===== src/rtl/butterfly_pkg.sv =====
// Shared definitions for the radix-2 handshake butterfly: FSM states,
// product slot indices and width-parametrised range/saturation helpers.
package butterfly_pkg;

    typedef enum logic [1:0] {
        ST_IDLE = 2'd0,
        ST_MUL  = 2'd1,
        ST_ADD  = 2'd2,
        ST_DONE = 2'd3
    } state_t;

    localparam logic [1:0] P_RR = 2'd0;
    localparam logic [1:0] P_II = 2'd1;
    localparam logic [1:0] P_RI = 2'd2;
    localparam logic [1:0] P_IR = 2'd3;

    function automatic logic fits_width(input logic signed [63:0] v, input int w);
        logic signed [63:0] hi;
        logic signed [63:0] lo;
        hi = (64'sd1 <<< (w - 1)) - 64'sd1;
        lo = -(64'sd1 <<< (w - 1));
        return (v >= lo) && (v <= hi);
    endfunction

    function automatic logic signed [63:0] saturate_width(input logic signed [63:0] v, input int w);
        logic signed [63:0] hi;
        logic signed [63:0] lo;
        hi = (64'sd1 <<< (w - 1)) - 64'sd1;
        lo = -(64'sd1 <<< (w - 1));
        if (v > hi) return hi;
        if (v < lo) return lo;
        return v;
    endfunction

endpackage


===== src/rtl/fx_mul_round.sv =====
// Registered signed fixed-point multiply: full product, round half up,
// arithmetic shift right by FRACTION. Output updates only when i_en is high.
module fx_mul_round
    import butterfly_pkg::*;
#(
    parameter int WORD_SIZE = 16,
    parameter int FRACTION  = 8
) (
    input  logic                                  i_clk,
    input  logic                                  i_rst_n,
    input  logic                                  i_en,
    input  logic signed [WORD_SIZE-1:0]           i_a,
    input  logic signed [WORD_SIZE-1:0]           i_b,
    output logic signed [2*WORD_SIZE-FRACTION-1:0] o_p
);

    localparam int PW = 2 * WORD_SIZE - FRACTION;
    localparam logic signed [2*WORD_SIZE-1:0] HALF =
        {{(2*WORD_SIZE-1){1'b0}}, 1'b1} << (FRACTION - 1);

    logic signed [2*WORD_SIZE-1:0] full;
    logic signed [2*WORD_SIZE-1:0] rounded;
    logic signed [PW-1:0]          p_d;
    logic signed [PW-1:0]          p_q;

    // The biased full product cannot overflow 2*WORD_SIZE bits, so the
    // shifted value always fits in PW bits.
    always_comb begin
        full    = i_a * i_b;
        rounded = full + HALF;
        p_d     = i_en ? PW'(rounded >>> FRACTION) : p_q;
    end

    always_ff @(posedge i_clk or negedge i_rst_n) begin
        if (!i_rst_n) p_q <= '0;
        else          p_q <= p_d;
    end

    assign o_p = p_q;

endmodule


===== src/rtl/butterfly_r2_hs.sv =====
// Radix-2 DIT butterfly with valid/ready handshakes and a shared multiplier.
// Define BUTTERFLY_SATURATE_EN to clamp out-of-range results instead of wrapping.
module butterfly_r2_hs
    import butterfly_pkg::*;
#(
    parameter int WORD_SIZE = 16,
    parameter int FRACTION  = 8
) (
    input  logic                 i_clk,
    input  logic                 i_rst_n,
    input  logic                 i_valid,
    output logic                 o_ready,
    input  logic [WORD_SIZE-1:0] i_in0_re,
    input  logic [WORD_SIZE-1:0] i_in0_im,
    input  logic [WORD_SIZE-1:0] i_in1_re,
    input  logic [WORD_SIZE-1:0] i_in1_im,
    input  logic [WORD_SIZE-1:0] i_twiddle_re,
    input  logic [WORD_SIZE-1:0] i_twiddle_im,
    input  logic                 i_inverse,
    input  logic                 i_scale,
    output logic                 o_valid,
    input  logic                 i_ready,
    output logic [WORD_SIZE-1:0] o_out0_re,
    output logic [WORD_SIZE-1:0] o_out0_im,
    output logic [WORD_SIZE-1:0] o_out1_re,
    output logic [WORD_SIZE-1:0] o_out1_im,
    output logic                 o_overflow,
    output logic                 o_busy
);

    localparam int PW = 2 * WORD_SIZE - FRACTION;
    localparam int IW = PW + 2;
    localparam logic signed [WORD_SIZE-1:0] MIN_W = {1'b1, {(WORD_SIZE-1){1'b0}}};
    localparam logic signed [WORD_SIZE-1:0] MAX_W = ~MIN_W;

    state_t                      state_q, state_d;
    logic [1:0]                  cnt_q, cnt_d;
    logic signed [WORD_SIZE-1:0] in0_re_q, in0_re_d, in0_im_q, in0_im_d;
    logic signed [WORD_SIZE-1:0] in1_re_q, in1_re_d, in1_im_q, in1_im_d;
    logic signed [WORD_SIZE-1:0] tw_re_q, tw_re_d, tw_im_q, tw_im_d;
    logic                        inverse_q, inverse_d, scale_q, scale_d;
    logic signed [PW-1:0]        prod_q [0:2];
    logic signed [PW-1:0]        prod_d [0:2];
    logic [WORD_SIZE-1:0]        out_q [4];
    logic [WORD_SIZE-1:0]        out_d [4];
    logic                        ovf_q, ovf_d, valid_q, valid_d;
    logic                        ready_q, ready_d, busy_q, busy_d;

    logic signed [WORD_SIZE-1:0] tw_im_eff, mul_a, mul_b;
    logic signed [PW-1:0]        mul_p;
    logic signed [IW-1:0]        t_re, t_im;
    logic signed [IW-1:0]        res [4];
    logic                        res_ovf;

    // Conjugation saturates the single unrepresentable negation.
    always_comb begin
        tw_im_eff = tw_im_q;
        if (inverse_q) tw_im_eff = (tw_im_q == MIN_W) ? MAX_W : -tw_im_q;
        mul_a = (cnt_q == P_RR || cnt_q == P_RI) ? in1_re_q : in1_im_q;
        mul_b = (cnt_q == P_RR || cnt_q == P_IR) ? tw_re_q : tw_im_eff;
    end

    fx_mul_round #(.WORD_SIZE(WORD_SIZE), .FRACTION(FRACTION)) u_mul (
        .i_clk   (i_clk),
        .i_rst_n (i_rst_n),
        .i_en    (state_q == ST_MUL),
        .i_a     (mul_a),
        .i_b     (mul_b),
        .o_p     (mul_p)
    );

    // In ADD the last product (in1_im*tw_re) is still in the multiplier register.
    always_comb begin
        t_re   = IW'(prod_q[P_RR]) - IW'(prod_q[P_II]);
        t_im   = IW'(prod_q[P_RI]) + IW'(mul_p);
        res[0] = IW'(in0_re_q) + t_re;
        res[1] = IW'(in0_im_q) + t_im;
        res[2] = IW'(in0_re_q) - t_re;
        res[3] = IW'(in0_im_q) - t_im;
        res_ovf = 1'b0;
        for (int k = 0; k < 4; k++) begin
            if (scale_q) res[k] = res[k] >>> 1;
            if (!fits_width(64'(res[k]), WORD_SIZE)) res_ovf = 1'b1;
        end
    end

    always_comb begin
        state_d   = state_q;
        cnt_d     = cnt_q;
        in0_re_d  = in0_re_q;
        in0_im_d  = in0_im_q;
        in1_re_d  = in1_re_q;
        in1_im_d  = in1_im_q;
        tw_re_d   = tw_re_q;
        tw_im_d   = tw_im_q;
        inverse_d = inverse_q;
        scale_d   = scale_q;
        prod_d    = prod_q;
        out_d     = out_q;
        ovf_d     = ovf_q;
        case (state_q)
            ST_IDLE: begin
                if (i_valid) begin
                    in0_re_d  = i_in0_re;
                    in0_im_d  = i_in0_im;
                    in1_re_d  = i_in1_re;
                    in1_im_d  = i_in1_im;
                    tw_re_d   = i_twiddle_re;
                    tw_im_d   = i_twiddle_im;
                    inverse_d = i_inverse;
                    scale_d   = i_scale;
                    cnt_d     = 2'd0;
                    state_d   = ST_MUL;
                end
            end
            ST_MUL: begin
                if (cnt_q != 2'd0) prod_d[cnt_q - 2'd1] = mul_p;
                if (cnt_q == 2'd3) state_d = ST_ADD;
                else               cnt_d   = cnt_q + 2'd1;
            end
            ST_ADD: begin
                for (int k = 0; k < 4; k++) begin
`ifdef BUTTERFLY_SATURATE_EN
                    out_d[k] = WORD_SIZE'(saturate_width(64'(res[k]), WORD_SIZE));
`else
                    out_d[k] = res[k][WORD_SIZE-1:0];
`endif
                end
                ovf_d   = res_ovf;
                state_d = ST_DONE;
            end
            ST_DONE: begin
                if (i_ready) state_d = ST_IDLE;
            end
            default: state_d = ST_IDLE;
        endcase
        ready_d = (state_d == ST_IDLE);
        valid_d = (state_d == ST_DONE);
        busy_d  = (state_d != ST_IDLE);
    end

    always_ff @(posedge i_clk or negedge i_rst_n) begin
        if (!i_rst_n) begin
            state_q   <= ST_IDLE;
            cnt_q     <= '0;
            in0_re_q  <= '0;
            in0_im_q  <= '0;
            in1_re_q  <= '0;
            in1_im_q  <= '0;
            tw_re_q   <= '0;
            tw_im_q   <= '0;
            inverse_q <= 1'b0;
            scale_q   <= 1'b0;
            for (int k = 0; k < 3; k++) prod_q[k] <= '0;
            for (int k = 0; k < 4; k++) out_q[k] <= '0;
            ovf_q     <= 1'b0;
            valid_q   <= 1'b0;
            ready_q   <= 1'b1;
            busy_q    <= 1'b0;
        end else begin
            state_q   <= state_d;
            cnt_q     <= cnt_d;
            in0_re_q  <= in0_re_d;
            in0_im_q  <= in0_im_d;
            in1_re_q  <= in1_re_d;
            in1_im_q  <= in1_im_d;
            tw_re_q   <= tw_re_d;
            tw_im_q   <= tw_im_d;
            inverse_q <= inverse_d;
            scale_q   <= scale_d;
            prod_q    <= prod_d;
            out_q     <= out_d;
            ovf_q     <= ovf_d;
            valid_q   <= valid_d;
            ready_q   <= ready_d;
            busy_q    <= busy_d;
        end
    end

    assign o_ready    = ready_q;
    assign o_valid    = valid_q;
    assign o_busy     = busy_q;
    assign o_overflow = ovf_q;
    assign o_out0_re  = out_q[0];
    assign o_out0_im  = out_q[1];
    assign o_out1_re  = out_q[2];
    assign o_out1_im  = out_q[3];

endmodule


===== config.mk =====
export PLATFORM = ihp-sg13g2
export DESIGN_NAME = butterfly_r2_hs
export DESIGN_NICKNAME = d
export VERILOG_FILES = /design/src/rtl/butterfly_pkg.sv /design/src/rtl/fx_mul_round.sv /design/src/rtl/butterfly_r2_hs.sv
export SDC_FILE = /design/constraint.sdc
export NUM_CORES = 2
export LEC_CHECK = 0
export ABC_AREA = 1
export BUFFER_PORTS_ARGS = -buffer_cell sg13g2_buf_2
export CAP_MARGIN = 0
export CORE_MARGIN = 22
export CORE_UTILIZATION = 46
export DETAILED_ROUTE_END_ITERATION = 7
export HOLD_SLACK_MARGIN = 0.03
export PLACE_DENSITY = 0.73
export SKIP_LAST_GASP = 1
export SYNTH_ARGS = -nofsm -noshare
export SYNTH_HDL_FRONTEND = slang
export SYNTH_SLANG_ARGS = --single-unit

===== constraint.sdc =====
create_clock -name i_clk -period 13.49 [get_ports i_clk]
set_clock_uncertainty 0.1 [all_clocks]
set_input_delay 0 -clock i_clk [delete_from_list [all_inputs] [get_ports i_clk]]
set_output_delay 0 -clock i_clk [all_outputs]
set_load 0.02 [all_outputs]

* Word-level counts from Yosys, hierarchy flattened *
Cells that the tools add are included.

word-level totals
  logic and storage cells = 91
  output and inout port bits = 68
  bits of input ports = 102
  register bits after elaboration = 266

operators by class
  magnitude comparators = 10
  equality and inequality tests = 9
  $mul = 1
  muxes and demuxes = 22
  $add $sub $neg = 10
  bitwise gates (word level) = 1
  reduce and logical (&&, ||, !) cells = 16

operators with widths
  cell                   count
  $ge 26x16->1 const B   4
  $le 26x16->1 const B   4
  $mux 25                4
  $bwmux 72              1
  $mux 16                4
  $add 16x25->26         2
  $sub 16x25->26         2
  $demux 24 s2           1
  $add 32x9->32 const B  1
  $mul 16x16->32         1
  $add 24x24->25         1
  $sub 24x24->25         1
  $mux 24                1
  $eq 16x16->1 const B   1
  $neg 16->16            1
  $eq 2x2->1 const B     5
  $mux 2                 5
  $pmux 2 s4             1
  $logic_not 2->1        3
  $reduce_bool 2->1      3
  $logic_and 1x1->1      5
  $mux 1                 4
  $ne 2x2->1 const B     2
  $pmux 2 s2             1
  9 further kinds        11

* Depth between registers and ports, before layout *
  depth after elaboration = 9
  mapped depth = 62

* Hierarchy *
A second synthesis with hierarchy kept.

second synthesis, totals
  cells, all modules = 4,353
  area total of the unflattened synthesis = 51,505.8 µm²

by module, submodules not included
  module           area each (µm²)  cells each  sequential area each (µm²)  instances
  butterfly_r2_hs  29,572.1         2,249       11,855.3                    1
  fx_mul_round     21,933.7         2,104       1,175.7                     1

* Least setup slack after synthesis *
No wires, ideal clock.

  path type = reg2reg
  start point = register tw_im_q[3]
  end point = register u_mul.p_q[23], in the netlist u_mul.o_p[23]
  stages on the path, launching flop included = 54
  clock period less this slack = 4.516 ns
  slack = 8.974 ns
  required time = 13.271 ns
  arrival time = 4.297 ns
  setup time = 0.119 ns
  cell sequence = dfrbpq_1 -> inv_8 -> nand3_1 -> nor3_2 -> nand3_1 -> nor3_2 -> nand3_1 -> buf_4 -> nor3_2 -> nand3_1 -> buf_4 -> nand2_2 -> inv_8 -> nand2_1 -> nand2_1 -> buf_4 -> inv_4 -> buf_8 -> [... 18 more ...] -> nor2_1 -> nand2_2 -> nand2_2 -> nand2_2 -> nand2_2 -> nand3_1 -> nand2_2 -> nand3_1 -> nand2_2 -> nand3_1 -> nand2_2 -> nand3_1 -> nand3_1 -> nand2_2 -> nand2_1 -> nand2_2 -> nand3_1 -> nand2_2

between the ends
  longest elaborated chain between the ends = 6
  elaborated cells between the ends (all ways) = 7

ends and longest elaborated chain
  item                                         line                    RTL
  start, declared                              butterfly_r2_hs.sv:40   logic signed [WORD_SIZE-1:0] tw_re_q, tw_re_d, tw_im_q, tw_im_d;
  start signal, assigned                       butterfly_r2_hs.sv:168  tw_im_q <= tw_im_d;
  $neg 16->16 or $eq 16x16->1 (tied branches)  butterfly_r2_hs.sv:58   if (inverse_q) tw_im_eff = (tw_im_q == MIN_W) ? MAX_W : -tw_im_q;
  $mux 16                                      butterfly_r2_hs.sv:58
  $mux 16 *                                    butterfly_r2_hs.sv:58
  $mux 16 *                                    butterfly_r2_hs.sv:60   mul_b = (cnt_q == P_RR || cnt_q == P_IR) ? tw_re_q : tw_im_eff;
  $mul 16x16->32 *                             fx_mul_round.sv:29      full = i_a * i_b;
  $add 32x9->32 *                              fx_mul_round.sv:30      rounded = full + HALF;
  end signal, assigned                         fx_mul_round.sv:36      else p_q <= p_d;
  end, declared                                fx_mul_round.sv:24      logic signed [PW-1:0] p_q;

Mark *: on every way between the ends. The rest lies on a longest branch, timed or not.
A chain may end at the register's enable or synchronous reset.

* Final worst setup path *
  start point = register tw_im_q[1]
  end point = register u_mul.p_q[23], in the netlist u_mul.o_p[23]

Same word-level chain as after synthesis.

==> qor.log <==
[outcome] status finished, final reports clean
[worst_setup_path] Startpoint Class register
[place] routability cong. 0.5039
[worst_setup_path] Max stage delay on crit path 0.27 ns
[clock_tree] clock tree from TritonCTS done
[route] total number of vias 26,370
[clock_tree] maximum buffer depth of the clock tree 3
[place] number of port buffers 169
[synth] commonest cells in the synthesized netlist sg13g2_nand2_1 (770), sg13g2_nor2_1 (460), sg13g2_inv_1 (406), sg13g2_xnor2_1 (346), sg13g2_a21oi_1 (321)
[synth] Distinct cells, synth 37
[cells_and_area] share of post-route cells with drive strength above 1 0.08452
[clock_tree] H-tree level count 3
[worst_setup_path] critical path's most frequent cell sg13g2_nand3_1
[sta] Peak Freq 177.5 MHz
[clock_tree] root buffer selected by CTS sg13g2_buf_16
[sta] pins over their fanout limit 0
[synth] post-synthesis instance total 4,235
[sta] Worst Tran Pin Value 0.7212 ns
[route] wire length on Metal3 45.95 mm
[floorplan] Std-Cell Rows 87
[route] vias per cell 5.759
[cells_and_area] register area 0.01303 sq mm
[synth] Top FF cell, synth sg13g2_dfrbpq_1
[global_routing] wire length of the first global-routing pass 155.0 mm
[route] Total Wirelength 98.89 mm
[flow_run] reported max-cap violation count 0
[cells_and_area] number of nets at the end of the flow 4,675
[cells_and_area] multi-input combinational cell area 0.03254 sq mm
[sta] minimum period implied by the final worst setup slack 5.633 ns
[synth] Mapped Avg Cell Area 11.82 sq um
[synth] sequential fraction of the synthesis area 0.2603
[synth] cell taking the most area after synthesis sg13g2_dfrbpq_1
[route] Detail Route Antenna Nets 0
[clock_tree] Num CTS Buffers 43
[route] wire per inst 21.60 microns
[floorplan] n_taps 0
[global_routing] residual overflow from global routing 0
[clock_tree] clock slew at the register clock pins of the worst setup and hold paths 0.03 ns
[route] Metal2 wire length 49.67 mm
[cells_and_area] fin cells 4,579
[sta] Final Slew Violations 0
[cells_and_area] Syn-to-layout area delta 10.08%
[floorplan] initial core utilization 0.4616
[sta] final worst-path cycle share 0.4176
[synth] dominant cells by area after synthesis sg13g2_dfrbpq_1 (26%), sg13g2_nand2_1 (11%), sg13g2_xnor2_1 (10%)
[sta] number of failing hold endpoints at the final stage 0
[sta] final sum of negative setup slack 0 ns
[route] initial DRC count 1,022
[cells_and_area] antenna diode count 0
[synth] number of flip-flops and latches in the synthesized netlist 266
[global_routing] overall fraction of global-route tracks in use 0.09109
[worst_setup_path] Crit-path slowest cell sg13g2_nor2_1
[clock_tree] number of gates resized after cts 0
[worst_setup_path] arrival time of the worst setup path 5.69 ns
[route] DRC errors left 0
[clock_tree] Clock Latency Late Sink 0.28 ns
[synth] library cell with the highest instance count after synthesis sg13g2_nand2_1
[sta] slew margin rel. 0.7124
[clock_tree] Sink Count 266
[floorplan] area of the core 0.1084 sq mm
[min_path] worst hold path class in2reg
[worst_setup_path] endpoint kind of the worst setup timing path register
[worst_setup_path] Req. time, crit path 13.55 ns
[floorplan] total I/O pin count 170
[place] cell count after placement 4,422
[floorplan] floorplan die height 373.9 microns
[synth] post-synthesis instance area 0.05006 sq mm
[global_routing] pin count of the biggest net entering global routing 9
[cells_and_area] post-layout util 0.5081
[place] HPWL reported at the end of detailed placement 81.75 mm
[route] first-pass iteration count of the detailed router 5
[route] length of routed Metal4 wiring 3.274 mm
[synth] synthesized net count 4,337
[cells_and_area] number of inserted filler cells in the final layout 6,496
[floorplan] x dimension of the die 373.9 microns
[worst_setup_path] Worst Setup Path Type reg2reg
[worst_setup_path] Max Fanout on Critical Path 8
[synth] synthesis warning total 1
[sta] setup repair after global routing missed its margin no
[floorplan] Die ar. 0.1398 sq mm
[global_routing] number of antenna violations at the first check in global routing 0
[synth] area share of the largest cell type after synthesis 0.2603
[global_routing] number of global-route vias before repair 25,640
[sta] final setup violation count 0
## flip-flops by register name, summed over array words and instances (netlist names)
name,cells
prod_q,72
u_mul.o_p,24
in0_im_q,16
in0_re_q,16
in1_im_q,16
in1_re_q,16
o_out0_im,16
o_out0_re,16
o_out1_im,16
o_out1_re,16
tw_im_q,16
tw_re_q,16
cnt_q,2
state_q,2
inverse_q,1
o_busy,1
o_overflow,1
o_ready,1
o_valid,1
scale_q,1
## timing repair
item	CTS	global route
setup buffers	0	0
hold buffers	106	0
endpoints found under the hold margin	108	0
## worst max-delay path: cells and delay by family, from the launching register on
family,cells,cell delay (ns)
XOR/XNOR,8,1.44
AND/OR/NAND/NOR,26,2.84
buffers and inverters,6,0.94
flip-flops,1,0.18
## cells in the final DEF (no fill, tap or decap), drive strengths merged
| cell | Yosys | final |
|---|---|---|
| nor4 | 4 | 4 |
| nor2b | 79 | 79 |
| buf | 190 | 426 |
| inv | 438 | 440 |
| and3 | 1 | 1 |
| nand2 | 863 | 863 |
| dlygate4sd3 | 0 | 106 |
| or4 | 1 | 1 |
| o21ai | 311 | 311 |
| mux2 | 39 | 39 |
| or2 | 6 | 6 |
| xor2 | 279 | 279 |
| and2 | 76 | 76 |
| nand2b | 135 | 135 |
| nand3 | 246 | 246 |
| nand4 | 11 | 11 |
| dfrbpq | 266 | 266 |
| nor3 | 25 | 25 |
| a21oi | 332 | 332 |
| xnor2 | 346 | 346 |
| a22oi | 16 | 16 |
| nor2 | 481 | 481 |
| nand3b | 11 | 11 |
| a21o | 79 | 79 |
## per-layer routing
layer,global-route usage,share of wire
Metal5,0,0
Metal4,0.001767,0.033
Metal3,0.1561,0.46
Metal2,0.2118,0.50
## metrics by stage
| stage | instance area [sq um] | worst slack [ns] | hold slack, ns |
|---|---|---|---|
| after floorplan | 50060 | 8.974 | -0.009212 |
| after detailed placement | 51130 | 7.932 | 0.07875 |
| final | 55110 | 7.857 | 0.1691 |
| after global placement | 51130 | 8.115 | 0.07749 |
| after CTS | 55110 | 7.884 | 0.1114 |
| after global routing | 55110 | 7.237 | 0.1198 |
## path summary, 6_finish.rpt
kind	from	to	slack (ns)	depth (start not counted)
worst max-delay path	tw_im_q[1]$_DFFE_PN0P_	u_mul.o_p[23]$_DFFE_PN0P_	7.86	40
min in group asynchronous	i_rst_n	o_out1_re[5]$_DFFE_PN0P_	0.22	2
worst min register to register	o_out1_re[5]$_DFFE_PN0P_	o_out1_re[5]$_DFFE_PN0P_	0.19	2
worst min-delay path	i_in0_re[5]	in0_re_q[5]$_DFFE_PN0P_	0.17	4
max in group asynchronous	i_rst_n	in1_re_q[11]$_DFFE_PN0P_	11.61	8
worst max register to register	tw_im_q[1]$_DFFE_PN0P_	u_mul.o_p[23]$_DFFE_PN0P_	7.86	40
## final cells by class
class                           instances  area share
Timing Repair Buffer                  483     0.08663
Multi-Input combinational cell       3341      0.5906
Clock inverter                          2   0.0003293
Inverter                              438     0.04564
Clock buffer                           49     0.04033
Sequential cell                       266      0.2365
## kinds of logic (layout without fill, tap and decap cells)
family / count (synthesis) / after routing / synth area share
AND/OR/NAND/NOR: 1939 / 1939 / 0.3135
flip-flops: 266 / 266 / 0.2603
buffers and inverters: 628 / 972 / 0.08956
XOR/XNOR: 625 / 625 / 0.1812
AO/OA/AOI/OAI: 738 / 738 / 0.1412
multiplexers: 39 / 39 / 0.01414
Power is left out: the tool's default activity adds up to more than one toggle a clock period on the data nets, which glitch-free logic cannot reach.
